### src/rtl/fetch_unit_if.sv
// Fetch-stage bundle: controller sideband, instruction-memory request/response
// and the {pc, inst} handoff to decode.
interface fetch_unit_if;
    logic        booting_i;
    logic        waiting_i;
    logic        flush_i;
    logic [31:0] redirect_pc_i;
    logic        id_ready_i;
    logic        imem_req_o;
    logic [31:0] imem_addr_o;
    logic        imem_gnt_i;
    logic        imem_rvalid_i;
    logic [31:0] imem_rdata_i;
    logic        if_valid_o;
    logic [31:0] if_pc_o;
    logic [31:0] if_inst_o;

    modport master (
        input  booting_i, waiting_i, flush_i, redirect_pc_i, id_ready_i,
               imem_gnt_i, imem_rvalid_i, imem_rdata_i,
        output imem_req_o, imem_addr_o, if_valid_o, if_pc_o, if_inst_o
    );

    modport slave (
        output booting_i, waiting_i, flush_i, redirect_pc_i, id_ready_i,
               imem_gnt_i, imem_rvalid_i, imem_rdata_i,
        input  imem_req_o, imem_addr_o, if_valid_o, if_pc_o, if_inst_o
    );
endinterface

### src/rtl/fetch_unit.sv
// Instruction fetch stage: PC generation, in-order imem requests, tag FIFO and IFQ.
// Optional same-cycle response bypass to decode is enabled by defining FETCH_IFQ_BYPASS_EN.
module fetch_unit_chk #(
    parameter int OW = 2
) (
    input logic          clk_i,
    input logic          rst_i,
    input logic          rvalid,
    input logic [OW-1:0] outstanding
);
    // A response with nothing in flight is an imem protocol violation; the datapath ignores it
    rvalid_without_request: assert property (@(posedge clk_i) disable iff (rst_i)
        !(rvalid && (outstanding == {OW{1'b0}})));
endmodule

module fetch_unit #(
    parameter logic [31:0] RESET_PC        = 32'h0000_0000,
    parameter int          IFQ_DEPTH       = 4,
    parameter int          MAX_OUTSTANDING = 2
) (
    input logic          clk_i,
    input logic          rst_i,
    fetch_unit_if.master bus
);
    localparam int PW = (IFQ_DEPTH > 1) ? $clog2(IFQ_DEPTH) : 1;
    localparam int CW = $clog2(IFQ_DEPTH + 1);
    localparam int TW = (MAX_OUTSTANDING > 1) ? $clog2(MAX_OUTSTANDING) : 1;
    localparam int OW = $clog2(MAX_OUTSTANDING + 1);
    localparam logic [OW-1:0] MAX_OS   = OW'(MAX_OUTSTANDING);
    localparam logic [CW:0]   DEPTH_W  = (CW + 1)'(IFQ_DEPTH);
    localparam logic [TW-1:0] TAG_LAST = TW'(MAX_OUTSTANDING - 1);

    logic [31:0]   fetch_pc_r;
    logic [31:0]   tag_r [MAX_OUTSTANDING];
    logic [TW-1:0] tag_rd_r;
    logic [TW-1:0] tag_wr_r;
    logic [OW-1:0] outstanding_r;
    logic [OW-1:0] kill_cnt_r;

    logic [31:0]   ifq_pc_r   [IFQ_DEPTH];
    logic [31:0]   ifq_inst_r [IFQ_DEPTH];
    logic [PW-1:0] ifq_rd_r;
    logic [PW-1:0] ifq_wr_r;
    logic [CW-1:0] ifq_cnt_r;

    logic [OW-1:0] live_s;
    logic [CW:0]   occ_s;
    logic          ifq_empty_s;
    logic          req_s;
    logic          gnt_s;
    logic          rsp_s;
    logic          kill_s;
    logic          accept_s;
    logic          byp_s;
    logic          valid_s;
    logic [31:0]   pc_s;
    logic [31:0]   inst_s;
    logic          pop_s;
    logic          push_s;

    function automatic logic [TW-1:0] tag_next(input logic [TW-1:0] ptr);
        if (ptr == TAG_LAST) begin
            return {TW{1'b0}};
        end else begin
            return ptr + TW'(1'b1);
        end
    endfunction

    // Request gating, response classification and the decode handshake
    always_comb begin
        live_s      = outstanding_r - kill_cnt_r;
        occ_s       = {1'b0, ifq_cnt_r} + (CW + 1)'(live_s);
        ifq_empty_s = (ifq_cnt_r == {CW{1'b0}});
        // Counting live requests against IFQ space guarantees every response has a slot
        req_s       = ~bus.booting_i & ~bus.waiting_i & ~bus.flush_i &
                      (outstanding_r < MAX_OS) & (occ_s < DEPTH_W);
        gnt_s       = req_s & bus.imem_gnt_i;
        rsp_s       = bus.imem_rvalid_i & (outstanding_r != {OW{1'b0}});
        kill_s      = rsp_s & (kill_cnt_r != {OW{1'b0}});
        accept_s    = rsp_s & ~kill_s & ~bus.flush_i;
        byp_s       = 1'b0;
`ifdef FETCH_IFQ_BYPASS_EN
        byp_s       = accept_s & ifq_empty_s;
`else
        byp_s       = 1'b0;
`endif
        if (byp_s) begin
            valid_s = 1'b1;
            pc_s    = tag_r[tag_rd_r];
            inst_s  = bus.imem_rdata_i;
        end else begin
            valid_s = ~bus.flush_i & ~ifq_empty_s;
            pc_s    = ifq_pc_r[ifq_rd_r];
            inst_s  = ifq_inst_r[ifq_rd_r];
        end
        pop_s  = valid_s & bus.id_ready_i & ~byp_s;
        push_s = accept_s & ~(byp_s & bus.id_ready_i);
    end

    assign bus.imem_req_o  = req_s;
    assign bus.imem_addr_o = fetch_pc_r;
    assign bus.if_valid_o  = valid_s;
    assign bus.if_pc_o     = pc_s;
    assign bus.if_inst_o   = inst_s;

    // Fetch PC, in-flight/kill accounting and the tag FIFO of granted PCs
    always_ff @(posedge clk_i) begin
        if (rst_i) begin
            fetch_pc_r    <= RESET_PC;
            tag_rd_r      <= {TW{1'b0}};
            tag_wr_r      <= {TW{1'b0}};
            outstanding_r <= {OW{1'b0}};
            kill_cnt_r    <= {OW{1'b0}};
            for (int i = 0; i < MAX_OUTSTANDING; i++) begin
                tag_r[i] <= 32'h0000_0000;
            end
        end else if (bus.flush_i) begin
            // Everything still in flight after this edge belongs to the old path
            fetch_pc_r    <= {bus.redirect_pc_i[31:2], 2'b00};
            tag_rd_r      <= {TW{1'b0}};
            tag_wr_r      <= {TW{1'b0}};
            outstanding_r <= outstanding_r - OW'(rsp_s);
            kill_cnt_r    <= outstanding_r - OW'(rsp_s);
        end else begin
            if (gnt_s) begin
                fetch_pc_r      <= fetch_pc_r + 32'd4;
                tag_r[tag_wr_r] <= fetch_pc_r;
                tag_wr_r        <= tag_next(tag_wr_r);
            end
            if (kill_s) begin
                kill_cnt_r <= kill_cnt_r - OW'(1'b1);
            end
            if (accept_s) begin
                tag_rd_r <= tag_next(tag_rd_r);
            end
            outstanding_r <= outstanding_r + OW'(gnt_s) - OW'(rsp_s);
        end
    end

    // Instruction fetch queue storage and pointers
    always_ff @(posedge clk_i) begin
        if (rst_i) begin
            ifq_rd_r  <= {PW{1'b0}};
            ifq_wr_r  <= {PW{1'b0}};
            ifq_cnt_r <= {CW{1'b0}};
            for (int i = 0; i < IFQ_DEPTH; i++) begin
                ifq_pc_r[i]   <= 32'h0000_0000;
                ifq_inst_r[i] <= 32'h0000_0000;
            end
        end else if (bus.flush_i) begin
            ifq_rd_r  <= {PW{1'b0}};
            ifq_wr_r  <= {PW{1'b0}};
            ifq_cnt_r <= {CW{1'b0}};
        end else begin
            if (push_s) begin
                ifq_pc_r[ifq_wr_r]   <= tag_r[tag_rd_r];
                ifq_inst_r[ifq_wr_r] <= bus.imem_rdata_i;
                ifq_wr_r             <= ifq_wr_r + PW'(1'b1);
            end
            if (pop_s) begin
                ifq_rd_r <= ifq_rd_r + PW'(1'b1);
            end
            ifq_cnt_r <= ifq_cnt_r + CW'(push_s) - CW'(pop_s);
        end
    end

    fetch_unit_chk #(.OW(OW)) u_chk (
        .clk_i       (clk_i),
        .rst_i       (rst_i),
        .rvalid      (bus.imem_rvalid_i),
        .outstanding (outstanding_r)
    );
endmodule

### src/flat_wrapper.sv
// flat-port wrapper written by rule: the top's interface ports become plain ports
module fetch_unit_flat 
#(
    parameter logic [31:0] RESET_PC        = 32'h0000_0000,
    parameter int          IFQ_DEPTH       = 4,
    parameter int          MAX_OUTSTANDING = 2
)
  (clk_i, rst_i, bus_booting_i, bus_waiting_i, bus_flush_i, bus_redirect_pc_i, bus_id_ready_i, bus_imem_gnt_i, bus_imem_rvalid_i, bus_imem_rdata_i, bus_imem_req_o, bus_imem_addr_o, bus_if_valid_o, bus_if_pc_o, bus_if_inst_o);
  fetch_unit_if bus_i ();
  input logic clk_i;
  input logic rst_i;
  input wire logic [$bits(bus_i.booting_i)-1:0] bus_booting_i;
  input wire logic [$bits(bus_i.waiting_i)-1:0] bus_waiting_i;
  input wire logic [$bits(bus_i.flush_i)-1:0] bus_flush_i;
  input wire logic [$bits(bus_i.redirect_pc_i)-1:0] bus_redirect_pc_i;
  input wire logic [$bits(bus_i.id_ready_i)-1:0] bus_id_ready_i;
  input wire logic [$bits(bus_i.imem_gnt_i)-1:0] bus_imem_gnt_i;
  input wire logic [$bits(bus_i.imem_rvalid_i)-1:0] bus_imem_rvalid_i;
  input wire logic [$bits(bus_i.imem_rdata_i)-1:0] bus_imem_rdata_i;
  output wire logic [$bits(bus_i.imem_req_o)-1:0] bus_imem_req_o;
  output wire logic [$bits(bus_i.imem_addr_o)-1:0] bus_imem_addr_o;
  output wire logic [$bits(bus_i.if_valid_o)-1:0] bus_if_valid_o;
  output wire logic [$bits(bus_i.if_pc_o)-1:0] bus_if_pc_o;
  output wire logic [$bits(bus_i.if_inst_o)-1:0] bus_if_inst_o;
  assign bus_i.booting_i = bus_booting_i;
  assign bus_i.waiting_i = bus_waiting_i;
  assign bus_i.flush_i = bus_flush_i;
  assign bus_i.redirect_pc_i = bus_redirect_pc_i;
  assign bus_i.id_ready_i = bus_id_ready_i;
  assign bus_i.imem_gnt_i = bus_imem_gnt_i;
  assign bus_i.imem_rvalid_i = bus_imem_rvalid_i;
  assign bus_i.imem_rdata_i = bus_imem_rdata_i;
  assign bus_imem_req_o = bus_i.imem_req_o;
  assign bus_imem_addr_o = bus_i.imem_addr_o;
  assign bus_if_valid_o = bus_i.if_valid_o;
  assign bus_if_pc_o = bus_i.if_pc_o;
  assign bus_if_inst_o = bus_i.if_inst_o;
  fetch_unit #(.RESET_PC(RESET_PC), .IFQ_DEPTH(IFQ_DEPTH), .MAX_OUTSTANDING(MAX_OUTSTANDING)) u_core (.clk_i(clk_i), .rst_i(rst_i), .bus(bus_i));
endmodule
### config.mk
export PLATFORM = asap7
export DESIGN_NAME = fetch_unit_flat
export DESIGN_NICKNAME = d
export VERILOG_FILES = /design/src/rtl/fetch_unit_if.sv /design/src/rtl/fetch_unit.sv /design/src/flat_wrapper.sv
export SDC_FILE = /design/constraint.sdc
export NUM_CORES = 1
export LEC_CHECK = 0
export ABC_AREA = 1
export BUFFER_PORTS_ARGS = -buffer_cell BUFx2_ASAP7_75t_R
export CAP_MARGIN = 20
export CORE_ASPECT_RATIO = 1.2
export CORE_MARGIN = 1.5
export CORE_UTILIZATION = 35
export CORNER = TC
export CTS_CLUSTER_DIAMETER = 5
export DETAILED_ROUTE_END_ITERATION = 7
export GPL_TIMING_DRIVEN = 0
export HOLD_SLACK_MARGIN = 8.0
export PLACE_DENSITY = 0.65
export SLEW_MARGIN = 10
export SYNTH_ARGS = -nofsm -noshare
export SYNTH_HDL_FRONTEND = slang
export SYNTH_SLANG_ARGS = --single-unit
### constraint.sdc
# times in ps, capacitances in fF
create_clock -name clk_i -period 450 [get_ports clk_i]
set_input_delay 67.5 -clock clk_i [delete_from_list [all_inputs] [get_ports clk_i]]
set_output_delay 67.5 -clock clk_i [all_outputs]
set_load 0.5 [all_outputs]
==> metrics.log, run 1 <==
INFO  metric ys_seq_area_frac = 0.4241
INFO  metric timing.setup.critical_path_class = reg2out
INFO  metric crit_arrival = 363 ps
INFO  metric timing.critical_path.slowest_cell_delay = 48 ps
INFO  metric syn_area_per_cell = 0.1339 µm²
INFO  metric synthToLayoutAreaGrowth = 20.68%
INFO  metric first_pass_grt_wire_length = 8766 µm
INFO  metric synth_flop_cell = DFFHQNx1
INFO  metric powerDensity = approximately 8600 mW/mm²
INFO  metric multiInputGateArea = 120.0 µm²
INFO  metric insertedDiodeCount = 0
INFO  metric report.final.setup_viol = 0
INFO  metric cts_num_sinks = 354
INFO  metric synth_seq_cells = ~350
INFO  metric clk_path_buf_depth = 3
INFO  metric drt_pass1_iterations = 3
INFO  metric design.die.area = 863.4 µm²
INFO  metric routed_wire_length_per_instance = 2.376 µm
INFO  metric max_cap_viol_count = 0
INFO  metric gpl.final_weighted_congestion = roughly 0.56
INFO  metric synth_async_sr_flop_share = 0
INFO  metric cts_htree_levels = 2
INFO  metric cts_buffers = a little over 50
INFO  metric totalWireLength = 5695 µm
INFO  metric critPathMaxFanout = 10
INFO  metric first_global_vias = 16367
INFO  metric fin_crit = ~430 ps
INFO  metric drtIter0Drc = 233
INFO  metric timing.critical_path.cells = BUFx2 > INVx2 > BUFx2 > AO21x1 > AO21x1 > NAND2x1 > BUFx2
INFO  metric critical_path.top_delay_family = buffers and inverters
INFO  metric final.setup.tns = 0 ps
INFO  metric final_core_utilization = 0.4272
INFO  metric total_of_buffers_placed_on_input_and_output_ports = about 160
INFO  metric hp-class = in2reg
INFO  metric crit_path_end_kind = primary output
INFO  metric io_pins = 170
INFO  metric start_util = 0.3540
INFO  metric drt-vias-per-instance = 7.168
INFO  metric clk-insertion-delay-late = approximately 110 ps
INFO  metric worst_slew_margin_rel = 0.7189
INFO  metric fin_worst_skew = about 15 ps
INFO  metric placeable_core_region = 687.7 µm²
INFO  metric final_antenna_net_count = 0
INFO  metric wl_m4 = 487 µm
INFO  metric grtUsageTotal = 0.07846
INFO  metric cts_tree = done
INFO  metric register_cell_area_after_layout = 103.2 µm²
INFO  metric routed-via-count = 17181
INFO  metric syn-cell-area = around 240 µm²
INFO  metric fmax = roughly 2.3 GHz
INFO  metric filler_cell_count = 3251
INFO  metric kind_of_start_point_of_the_critical_path = flip-flop
INFO  metric grt_start_max_net_pins = 16
INFO  metric num_rows = roughly 110
INFO  metric cellLeakagePower = 270.7 nW
INFO  metric outcome = finished clean
INFO  metric synthDistinctLibCells = 32
INFO  metric gr_overflow_total = 0
INFO  metric dp_hpwl = 4306 µm
INFO  metric critPathMostFrequentCell = BUFx2
INFO  metric floorplan.die.width = 27.07 µm
INFO  metric cell_count_after_synthesis = 1818
INFO  metric finalHoldViolCount = 0
INFO  metric finish.net_count = between 2000 and 2500
INFO  metric drt_m2_wl = 2233 µm
INFO  metric critical_path_top_delay_cell = DFFHQNx1
INFO  metric drive_gt1_frac = 0.2801
INFO  metric vdd_drop_max = 0.004020 V
INFO  metric critical_path_buffers_and_inverters = 4
INFO  metric maxSlewViolCount = 0
INFO  metric yosysWarnings = 1
INFO  metric drc = 0
INFO  metric chip_height = 31.89 µm
INFO  metric cts_post_setup_buffers_inserted = 0
INFO  metric rsz0062_at_grt = false
INFO  metric worst_ep_required_time = 383 ps
INFO  metric cts.root.buffer_cell = BUFx8
INFO  metric cts.clk_slew.worst_paths = roughly 13 ps
INFO  metric final_min_period_over_clock_period = 0.9560
INFO  metric tightest_slew = 89.95 ps
INFO  metric m3_length = 2822 µm
==> repair_timing <==
action / CTS / global route
endpoints found under the hold margin: 159 / 3
setup endpoints to repair: 60 / 38
resized for setup: 2 / 3
hold buffers: 107 / 2
==> final timing paths <==
check	startpoint	endpoint	slack (ps)	cells after the start
setup / recovery	flip-flop	bus_if_pc_o[9]	20	7
hold reg to reg	u_core.ifq_pc_r[1][9]	u_core.ifq_pc_r[1][9]	51	1
setup reg to reg	u_core.outstanding_r[0]	u_core.bus.imem_addr_o[9]	50	10
hold / removal	bus_imem_rdata_i[10]	u_core.ifq_inst_r[2][10]	14	4
==> layout make-up <==
type	count	share of cell area
Tie cell	4	0.0005956
Timing Repair Buffer	270	0.06700
Clock inverter	27	0.02089
Clock buffer	67	0.06174
Buffer	152	0.04099
Inverter	184	0.02774
Tap cell	212	0.02104
Sequential cell	354	0.3514
Multi-Input combinational cell	1127	0.4086
==> worst register-to-register path: cells and delay by family, from the launching register on <==
family,cells,stage delay (ps)
simple gates,2,43
flops,1,74
buf+inv,3,121
xor+xnor,1,50
compound gates,4,90
==> per-stage QoR <==
stage / instances / setup WS [ps] / hold slack [ps] / power [W] / instance area, µm²
final: 2397 / 19.78 / 13.95 / 0.002517 / 293.8
after global routing: 2397 / 5.697 / 8.234 / 0.002574 / 293.8
after CTS: 2395 / 0.8146 / 8.577 / 0.002527 / 293.6
after detailed placement: 2194 / 50.80 / 51.11 / 0.001114 / 261.5
after global placement: 2194 / 56.46 / 50.65 / 0.001113 / 261.5
after floorplan: 1821 / 111.9 / 49.76 / 0.001080 / 243.6
==> cell usage after synthesis (4+ instances only) <==
| cell type | count | area [µm²] |
|---|---|---|
| BUFx2 | 128 | 9.331 |
| OAI21x1 | 54 | 6.299 |
| AND2x2 | 29 | 2.537 |
| AO21x1 | 287 | 25.11 |
| AND3x1 | 42 | 3.674 |
| BUFx4f | 18 | 2.100 |
| AOI22x1 | 4 | 0.5832 |
| OAI22x1 | 186 | 27.12 |
| AOI21x1 | 51 | 5.949 |
| INVx1 | 182 | 7.961 |
| OA21x2 | 45 | 4.593 |
| OR4x1 | 31 | 3.164 |
| NAND3x1 | 42 | 6.736 |
| BUFx3 | 5 | 0.4374 |
| NAND2x1 | 205 | 17.93 |
| AO22x1 | 32 | 4.199 |
| DFFHQNx1 | 354 | 103.2 |
| XOR2x2 | 12 | 1.925 |
| NOR2x1 | 83 | 7.261 |
| OR3x1 | 9 | 0.7873 |
==> state kept, by name (all words and copies together) (netlist names), named ones only <==
signal                  cells
u_core.ifq_cnt_r            3
u_core.bus.imem_addr_o     30
u_core.ifq_inst_r         128
u_core.tag_rd_r             1
u_core.ifq_wr_r             2
u_core.tag_r               60
u_core.tag_wr_r             1
u_core.outstanding_r        2
u_core.kill_cnt_r           2
u_core.ifq_pc_r           120
u_core.ifq_rd_r             2
==> cells in the final DEF (no fill, tap or decap), types with 3 or more instances in the layout <==
cell type and n:
AND2x2 29, OR3x1 9, NAND3x1 42, AOI22x1 4, NOR3x1 3, BUFx4f 26
BUFx16f 46, XOR2x2 12, AOI21x1 51, BUFx3 7, OA21x2 45, INVx5 5
BUFx2 400, DFFHQNx1 354, NAND2x1 205, NAND2x2 3, OAI21x1 54, AO22x1 32
CKINVDCx6p67 4, TIELOx1 4, INVx1 180, NOR2x1 83, BUFx8 5, OR4x1 31
AO21x1 287, CKINVDCx5p33 6, AND3x1 42, AND4x1 3, INVx3 7, OAI22x1 186
==> power by group <==
group / total [W] / switching [W] / internal [W]
registers: 0.000963 / 0.0000101 / 0.000952
clock network: 0.00141 / 0.000523 / 0.000888
logic: 0.000144 / 0.0000850 / 0.0000587
total: 0.00252 / 0.000618 / 0.00190
==> metal layers <==
metal  GRT usage  part of all wire
M2        0.1772              0.39
M3        0.1651              0.50
M4       0.02088             0.086
M5       0.01587             0.027
M6             0                 0
M7             0                 0
==> kinds of logic after synthesis <==
kind of cell,share of synthesized area
AO/OA/AOI/OAI,0.3048
AND/OR/NAND/NOR,0.1789
other,0.0001797
buffers and inverters,0.08265
flip-flops,0.4241
adder cells (fa/ha/maj),0.0008385
XOR/XNOR,0.008565
Power figures use the tool's default switching activity.
==> run 2: changes to the inputs <==
ABC_AREA = 0   (was 1)
==> run 2 against run 1 <==
Against the previous run: synthesized cell count rose by 5.0%; hold slack improved by 0.22 ps; flip-flop and latch count did not move; combinational power fell by 22%; non-clock buffer count fell by 6; die area rose by 0.54%; sequential share of layout area rose by 0.34 points; first-iteration DRC count rose by 52%; total power fell by 0.60%; clock skew fell by 3.6 ps; clock power barely moved; global-route usage rose by 0.58 points.
==> metrics.log, run 2 <==
INFO  metric yosysMostFrequentCell = DFFHQNx1
INFO  metric fmax = 2.293 GHz
INFO  metric power.share.clock = 0.573
INFO  metric powerDensity = 8600 mW/mm²
INFO  metric final_cell_area = between 200 and 300 µm²
INFO  metric first_pass_grt_wire_length = 9391 µm
INFO  metric post-synth-top-area-fraction = 0.4215
INFO  metric maxSlewViolCount = 0
INFO  metric worst_slew_margin_rel = 0.7119
INFO  metric crit-reg2reg-launch = u_core.outstanding_r[1]
INFO  metric drt_pass1_iterations = 4
INFO  metric cts_buffers = 52
INFO  metric drtIter0Drc = around 350
INFO  metric r2r.worst_path.cells = 9
INFO  metric clk_path_buf_depth = 3
INFO  metric hp-class = in2reg
INFO  metric synthToLayoutAreaGrowth = 18.81%
INFO  metric final_min_period_over_clock_period = 0.9692
INFO  metric vdd_drop_max = roughly 0.0036 V
INFO  metric drive_gt1_frac = 0.3719
INFO  metric critPathMostFrequentCell = BUFx2
INFO  metric total_of_buffers_placed_on_input_and_output_ports = 162
INFO  metric mostFrequentLayoutCell = BUFx2
INFO  metric kind_of_start_point_of_the_critical_path = flip-flop
INFO  metric cts_tree = done
INFO  metric synthTopCellsByCount = DFFHQNx1 (354), OAI21x1 (218), AO21x1 (197)
INFO  metric total_switching_power = 0.0005554 W
INFO  metric cellLeakagePower = 306.0 nW
INFO  metric crit_path_end_kind = primary output
INFO  metric r2r_setup_slack = between 30 and 40 ps
INFO  metric start_util = 0.3553
INFO  metric fin_worst_hold_slack = 14.17 ps
INFO  metric gpl.final_weighted_congestion = around 0.60
INFO  metric cell_count_after_synthesis = between 1500 and 2000
INFO  metric fin_crit = 436.2 ps
INFO  metric timing.critical_path.slowest_cell_delay = 51 ps
INFO  metric insertedDiodeCount = 0
INFO  metric gr_overflow_total = 0
INFO  metric critical_path.top_delay_family = buffers and inverters
INFO  metric synth_flop_cell = DFFHQNx1
INFO  metric ys_seq_area_frac = 0.4215
INFO  metric syn-cell-area = 244.9 µm²
INFO  metric cts_htree_levels = 2
INFO  metric syn_area_per_cell = 0.1283 µm²
INFO  metric finalHoldViolCount = 0
INFO  metric rsz0062_at_grt = false
INFO  metric timing.critical_path.cells = BUFx2 > BUFx2 > BUFx2 > NOR2x1 > AO21x1 > AO21x1 > BUFx2
INFO  metric first_global_vias = 17110
INFO  metric worst_ep_required_time = 383 ps
INFO  metric yosysWarnings = 1
INFO  metric drt-vias-per-instance = roughly 7.5
INFO  metric share_seq_of_total_power = 0.382
INFO  metric intPower = 0.001947 W
INFO  metric synth_seq_cells = between 300 and 400
INFO  metric layout.cells.most_common_list = BUFx2 (406), DFFHQNx1 (354), OAI21x1 (218), AO21x1 (197), INVx1 (174)
INFO  metric top_register = u_core.ifq_inst_r
INFO  metric power.share.combinational = 0.045
INFO  metric hold-path-cell-count = 3
INFO  metric floorplan.die.width = 27.15 µm
INFO  metric final_antenna_net_count = 0
INFO  metric design.die.area = 868.1 µm²
INFO  metric synthDominantAreaCellType = DFFHQNx1
INFO  metric final.setup.tns = 0 ps
INFO  metric cts_post_setup_buffers_inserted = 0
INFO  metric clk-insertion-delay-late = 101 ps
INFO  metric synth_async_sr_flop_share = 0
INFO  metric filler_cell_count = 3210
INFO  metric max_cap_viol_count = 0
INFO  metric grt_start_max_net_pins = 14
INFO  metric synthDistinctLibCells = 34
INFO  metric routed-via-count = 18317
INFO  metric cts.root.buffer_cell = BUFx8
INFO  metric hold_start = bus_imem_rdata_i[10]
INFO  metric report.final.setup_viol = 0
INFO  metric reg2reg_to = u_core.ifq_inst_r[2][3]
INFO  metric chip_height = 31.98 µm
INFO  metric finish.net_count = 2265
INFO  metric drc = 0
INFO  metric tightest_slew = 92.18 ps
INFO  metric placed_area = around 260 µm²
INFO  metric largest_registers = u_core.ifq_inst_r (128), u_core.ifq_pc_r (120), u_core.tag_r (60)
INFO  metric yosys-top-cells-area = DFFHQNx1 (42%), OAI21x1 (10%), AO21x1 (7.0%), OR3x1 (6.1%), OA21x2 (5.7%)
INFO  metric num_rows = 106
INFO  metric largest_register_ffs = 128
INFO  metric dp_hpwl = 4601 µm
INFO  metric cts_num_sinks = 354
INFO  metric routed_wire_length_per_instance = 2.541 µm
INFO  metric critical_path_top_delay_cell = BUFx2
INFO  metric cts.clk_slew.worst_paths = 12 ps
INFO  metric critical_path_buffers_and_inverters = 4
INFO  metric totalWireLength = 6209 µm
INFO  metric crit_arrival = 369 ps
INFO  metric power.share.switching = 0.2220
INFO  metric timing.setup.critical_path_class = reg2out
INFO  metric hold_path_end = u_core.ifq_inst_r[1][10]
INFO  metric grtUsageTotal = 0.08424
INFO  metric io_pins = 170
INFO  metric outcome = finished clean
INFO  metric placeable_core_region = about 700 µm²
INFO  metric critPathMaxFanout = 10
INFO  metric fin_worst_skew = 11.64 ps
## run 2: tightest hold or removal path, delay by kind of cell
kind                   cells  cell delay [ps]
AOI/OAI and AO/OA          1               24
buffers and inverters      2               35
## run 2: logic make-up after synthesis
family | count (synthesis) | share of synthesized area
other | 1 | 0.0001786
adder cells (fa/ha/maj) | 1 | 0.0008335
flip-flops | 354 | 0.4215
XOR/XNOR | 15 | 0.009942
AO/OA/AOI/OAI | 713 | 0.3123
AND/OR/NAND/NOR | 460 | 0.1662
buffers and inverters | 365 | 0.08906
## run 2: power groups by stage
stage,sequential (W),combinational (W),clock [W]
2_1_floorplan,0.000978,0.0000675,0
3_3_place_gp,0.000979,0.000102,0
3_5_place_dp,0.000979,0.000102,0
4_1_cts,0.000956,0.000112,0.00144
5_1_grt,0.000955,0.000118,0.00148
6_report,0.000956,0.000112,0.00143
## run 2: repair_timing
action,CTS,global route
setup endpoints to repair,0,11
endpoints found under the hold margin,156,0
hold buffers,64,0
gates resized for setup,0,3
## run 2: stage by stage
step / power [W] / util / setup WS (ps) / std cells
5_1_grt: 0.002555 / 0.4221 / 2.927 / 2444
6_report: 0.002502 / 0.4221 / 13.84 / 2444
3_5_place_dp: 0.001081 / 0.3816 / 39.63 / 2286
4_1_cts: 0.002513 / 0.4221 / 3.750 / 2444
3_3_place_gp: 0.001080 / 0.3816 / 42.39 / 2286
2_1_floorplan: 0.001045 / - / 69.20 / 1912
## run 2: layer usage
layer,vias to the layer above,wire [µm],GRT usage
M4,167,542,0.02159
M1,7066,-,-
M5,0,225,0.02332
M3,1065,3140,0.1810
M6,0,0,0
M2,10019,2301,0.1813
M7,-,0,0
## run 2: final cells by class
cell class              count  area [µm²]  area share
inverters                 175       7.669     0.02636
clock buffers              74       19.96     0.06860
multi-input cells        1189       119.8      0.4118
repair buffers            226       16.48     0.05662
clock inverters            20       3.266     0.01122
tie cells                   4      0.1750   0.0006013
flip-flops and latches    354       103.2      0.3548
plain buffers             190       14.19     0.04876
well taps                 212       6.182     0.02125
## run 2: worst max-delay path by stage
stage | slack [ps] | depth (start not counted) | to | from
4_1_cts | 4 | 7 | bus_if_pc_o[11] | flip-flop
6_report | 14 | 7 | bus_if_pc_o[11] | flip-flop
5_1_grt | 3 | 7 | bus_if_inst_o[23] | flip-flop
3_5_place_dp | 40 | 10 | u_core.ifq_pc_r[2][23] | bus_imem_rvalid_i
2_1_floorplan | 69 | 9 | u_core.bus.imem_addr_o[28] | u_core.bus.imem_addr_o[4]
3_3_place_gp | 42 | 10 | u_core.ifq_pc_r[2][23] | bus_imem_rvalid_i
==> run 3: changes to the inputs <==
CTS_BUF_LIST = BUFx4_ASAP7_75t_R BUFx8_ASAP7_75t_R BUFx16f_ASAP7_75t_R   (was unset)
GPL_TIMING_DRIVEN = unset   (was 0)
==> run 3 against run 2 <==
Against the previous run: global-route usage down 0.91 points; via count down 3.6%; combinational power down 4%.
==> metrics.log, run 3 (synthesized netlist as in run 2, its figures left out) <==
INFO  metric dp_hpwl = 3458 µm
INFO  metric final_core_utilization = 0.4203
INFO  metric timing.setup.critical_path_class = reg2out
INFO  metric register_cell_area_after_layout = between 100 and 150 µm²
INFO  metric placed_area = around 250 µm²
INFO  metric floorplan.die.width = 27.15 µm
INFO  metric chip_height = around 32 µm
INFO  metric fin_crit = 435.7 ps
INFO  metric timing.critical_path.cells = BUFx24 > OA211x2 > AO21x1 > BUFx2
INFO  metric critical_path_top_delay_cell = DFFHQNx3
INFO  metric cts.root.buffer_cell = BUFx8
INFO  metric report.final.setup_viol = 0
INFO  metric crit_path_end_kind = primary output
INFO  metric mostFrequentLayoutCell = DFFHQNx1
INFO  metric clk-insertion-delay-late = around 100 ps
INFO  metric drtIter0Drc = 355
INFO  metric filler_cell_count = 3095
INFO  metric worst_slew_margin_rel = 0.3478
INFO  metric cts_num_sinks = 354
INFO  metric r2r_setup_slack = 36 ps
INFO  metric outcome = finished clean
INFO  metric powerDensity = just under 9000 mW/mm²
INFO  metric wl_m4 = between 400 and 500 µm
INFO  metric cellLeakagePower = 302.1 nW
INFO  metric totalWireLength = 5560 µm
INFO  metric max_cap_viol_count = 0
INFO  metric tightest_slew = 208.7 ps
INFO  metric start_util = 0.3553
INFO  metric layout.cells.most_common_list = DFFHQNx1 (352), BUFx2 (282), OAI21x1 (218), AO21x1 (196), INVx1 (173)
INFO  metric fmax = 2.295 GHz
INFO  metric timing.critical_path.slowest_cell_delay = 85 ps
INFO  metric cts_htree_levels = 2
INFO  metric vdd_drop_max = 0.004581 V
INFO  metric final_antenna_net_count = 0
INFO  metric placeable_core_region = 689.3 µm²
INFO  metric largest_registers = u_core.ifq_inst_r (128), u_core.ifq_pc_r (120), u_core.tag_r (60)
INFO  metric clk_path_buf_depth = 3
INFO  metric routed-via-count = roughly 18000
INFO  metric rsz0062_at_grt = false
INFO  metric drt-vias-per-instance = 7.469
INFO  metric drt_pass1_iterations = 4
INFO  metric multiInputGateArea = 119.8 µm²
INFO  metric m3_length = 2835 µm
INFO  metric final_min_period_over_clock_period = 0.9683
INFO  metric first_pass_grt_wire_length = 8613 µm
INFO  metric crit_arrival = 368 ps
INFO  metric critPathMaxFanout = 76
INFO  metric hp-class = in2reg
INFO  metric cts_buffers = 50
INFO  metric largest_register_ffs = around 130
INFO  metric kind_of_start_point_of_the_critical_path = flip-flop
INFO  metric grtUsageTotal = 0.07517
INFO  metric top_register = u_core.ifq_inst_r
INFO  metric maxSlewViolCount = 0
INFO  metric fin_worst_skew = 14.82 ps
INFO  metric total_of_buffers_placed_on_input_and_output_ports = roughly 160
INFO  metric final.setup.tns = 0 ps
INFO  metric first_global_vias = 16597
INFO  metric grt_start_max_net_pins = between 90 and 100
INFO  metric drc = 0
INFO  metric gr_overflow_total = 0
INFO  metric finish.net_count = 2184
INFO  metric design.die.area = 868.1 µm²
INFO  metric highest_layer = M5
INFO  metric io_pins = 170
INFO  metric num_rows = 106
INFO  metric final_cell_area = around 290 µm²
INFO  metric gpl.final_weighted_congestion = 0.5386
INFO  metric drt_m2_wl = 2138 µm
INFO  metric drive_gt1_frac = 0.3504
INFO  metric cts_tree = done
INFO  metric cts.clk_slew.worst_paths = 14 ps
INFO  metric finalHoldViolCount = 0
INFO  metric worst_ep_required_time = approximately 380 ps
INFO  metric synthToLayoutAreaGrowth = 18.28%
INFO  metric insertedDiodeCount = 0
INFO  metric routed_wire_length_per_instance = 2.352 µm
run 3: timing repair:
| item | in CTS | in global routing |
|---|---|---|
| endpoints found under the setup margin | 18 | 0 |
| setup buffers | 3 | 0 |
| endpoints found under the hold margin | 160 | 5 |
| gates resized for setup | 3 | 0 |
| hold buffers | 115 | 5 |
run 3: per-layer routing:
metal	vias up	global-route usage
M1	6905	-
M2	9811	0.1647
M7	-	0
M5	0	0.01508
M3	813	0.1623
M4	128	0.02052
M6	0	0
run 3: area by class of cell:
type | count | area share
timing repair buffer | 337 | 0.09291
tap | 212 | 0.02134
sequential | 354 | 0.3565
clock buffer | 65 | 0.06266
multi-input combinational | 1189 | 0.4137
tie | 4 | 0.0006040
clock inverter | 28 | 0.02572
inverter | 175 | 0.02658
run 3: critical path: cells and delay by family, from the launching register on:
family	cells	cell delay (ps)
AOI/OAI and AO/OA	2	85
DFF	1	85
buffers and inverters	2	66
run 3: power breakdown:
part | switching, W | leakage (nW) | total (W) | internal, W
Combinational | 0.0000587 | 190 | 0.000108 | 0.0000496
Clock | 0.000550 | 34.0 | 0.00146 | 0.000905
Sequential | 0.00000819 | 77.8 | 0.000956 | 0.000948
run 3: stage by stage:
stage               hold WS [ps]  setup WS, ps  instances  total power, W
floorplan                  49.86         69.20       1912        0.001045
detailed placement         51.70         39.35       2148        0.001072
global route               8.549         2.827       2364        0.002573
CTS                        8.169         17.46       2359        0.002532
finish                     15.45         14.28       2364        0.002520
global placement           51.20         43.26       2148        0.001071
run 3: final timing paths:
kind                                                  to  cells after the start                    start
worst max-delay path                     bus_if_pc_o[13]                      4                flip-flop
worst min-delay path            u_core.ifq_inst_r[3][26]                      3     bus_imem_rdata_i[26]
worst max register to register   u_core.ifq_inst_r[2][5]                      7  u_core.outstanding_r[1]
worst min register to register    u_core.ifq_pc_r[3][11]                      1   u_core.ifq_pc_r[3][11]
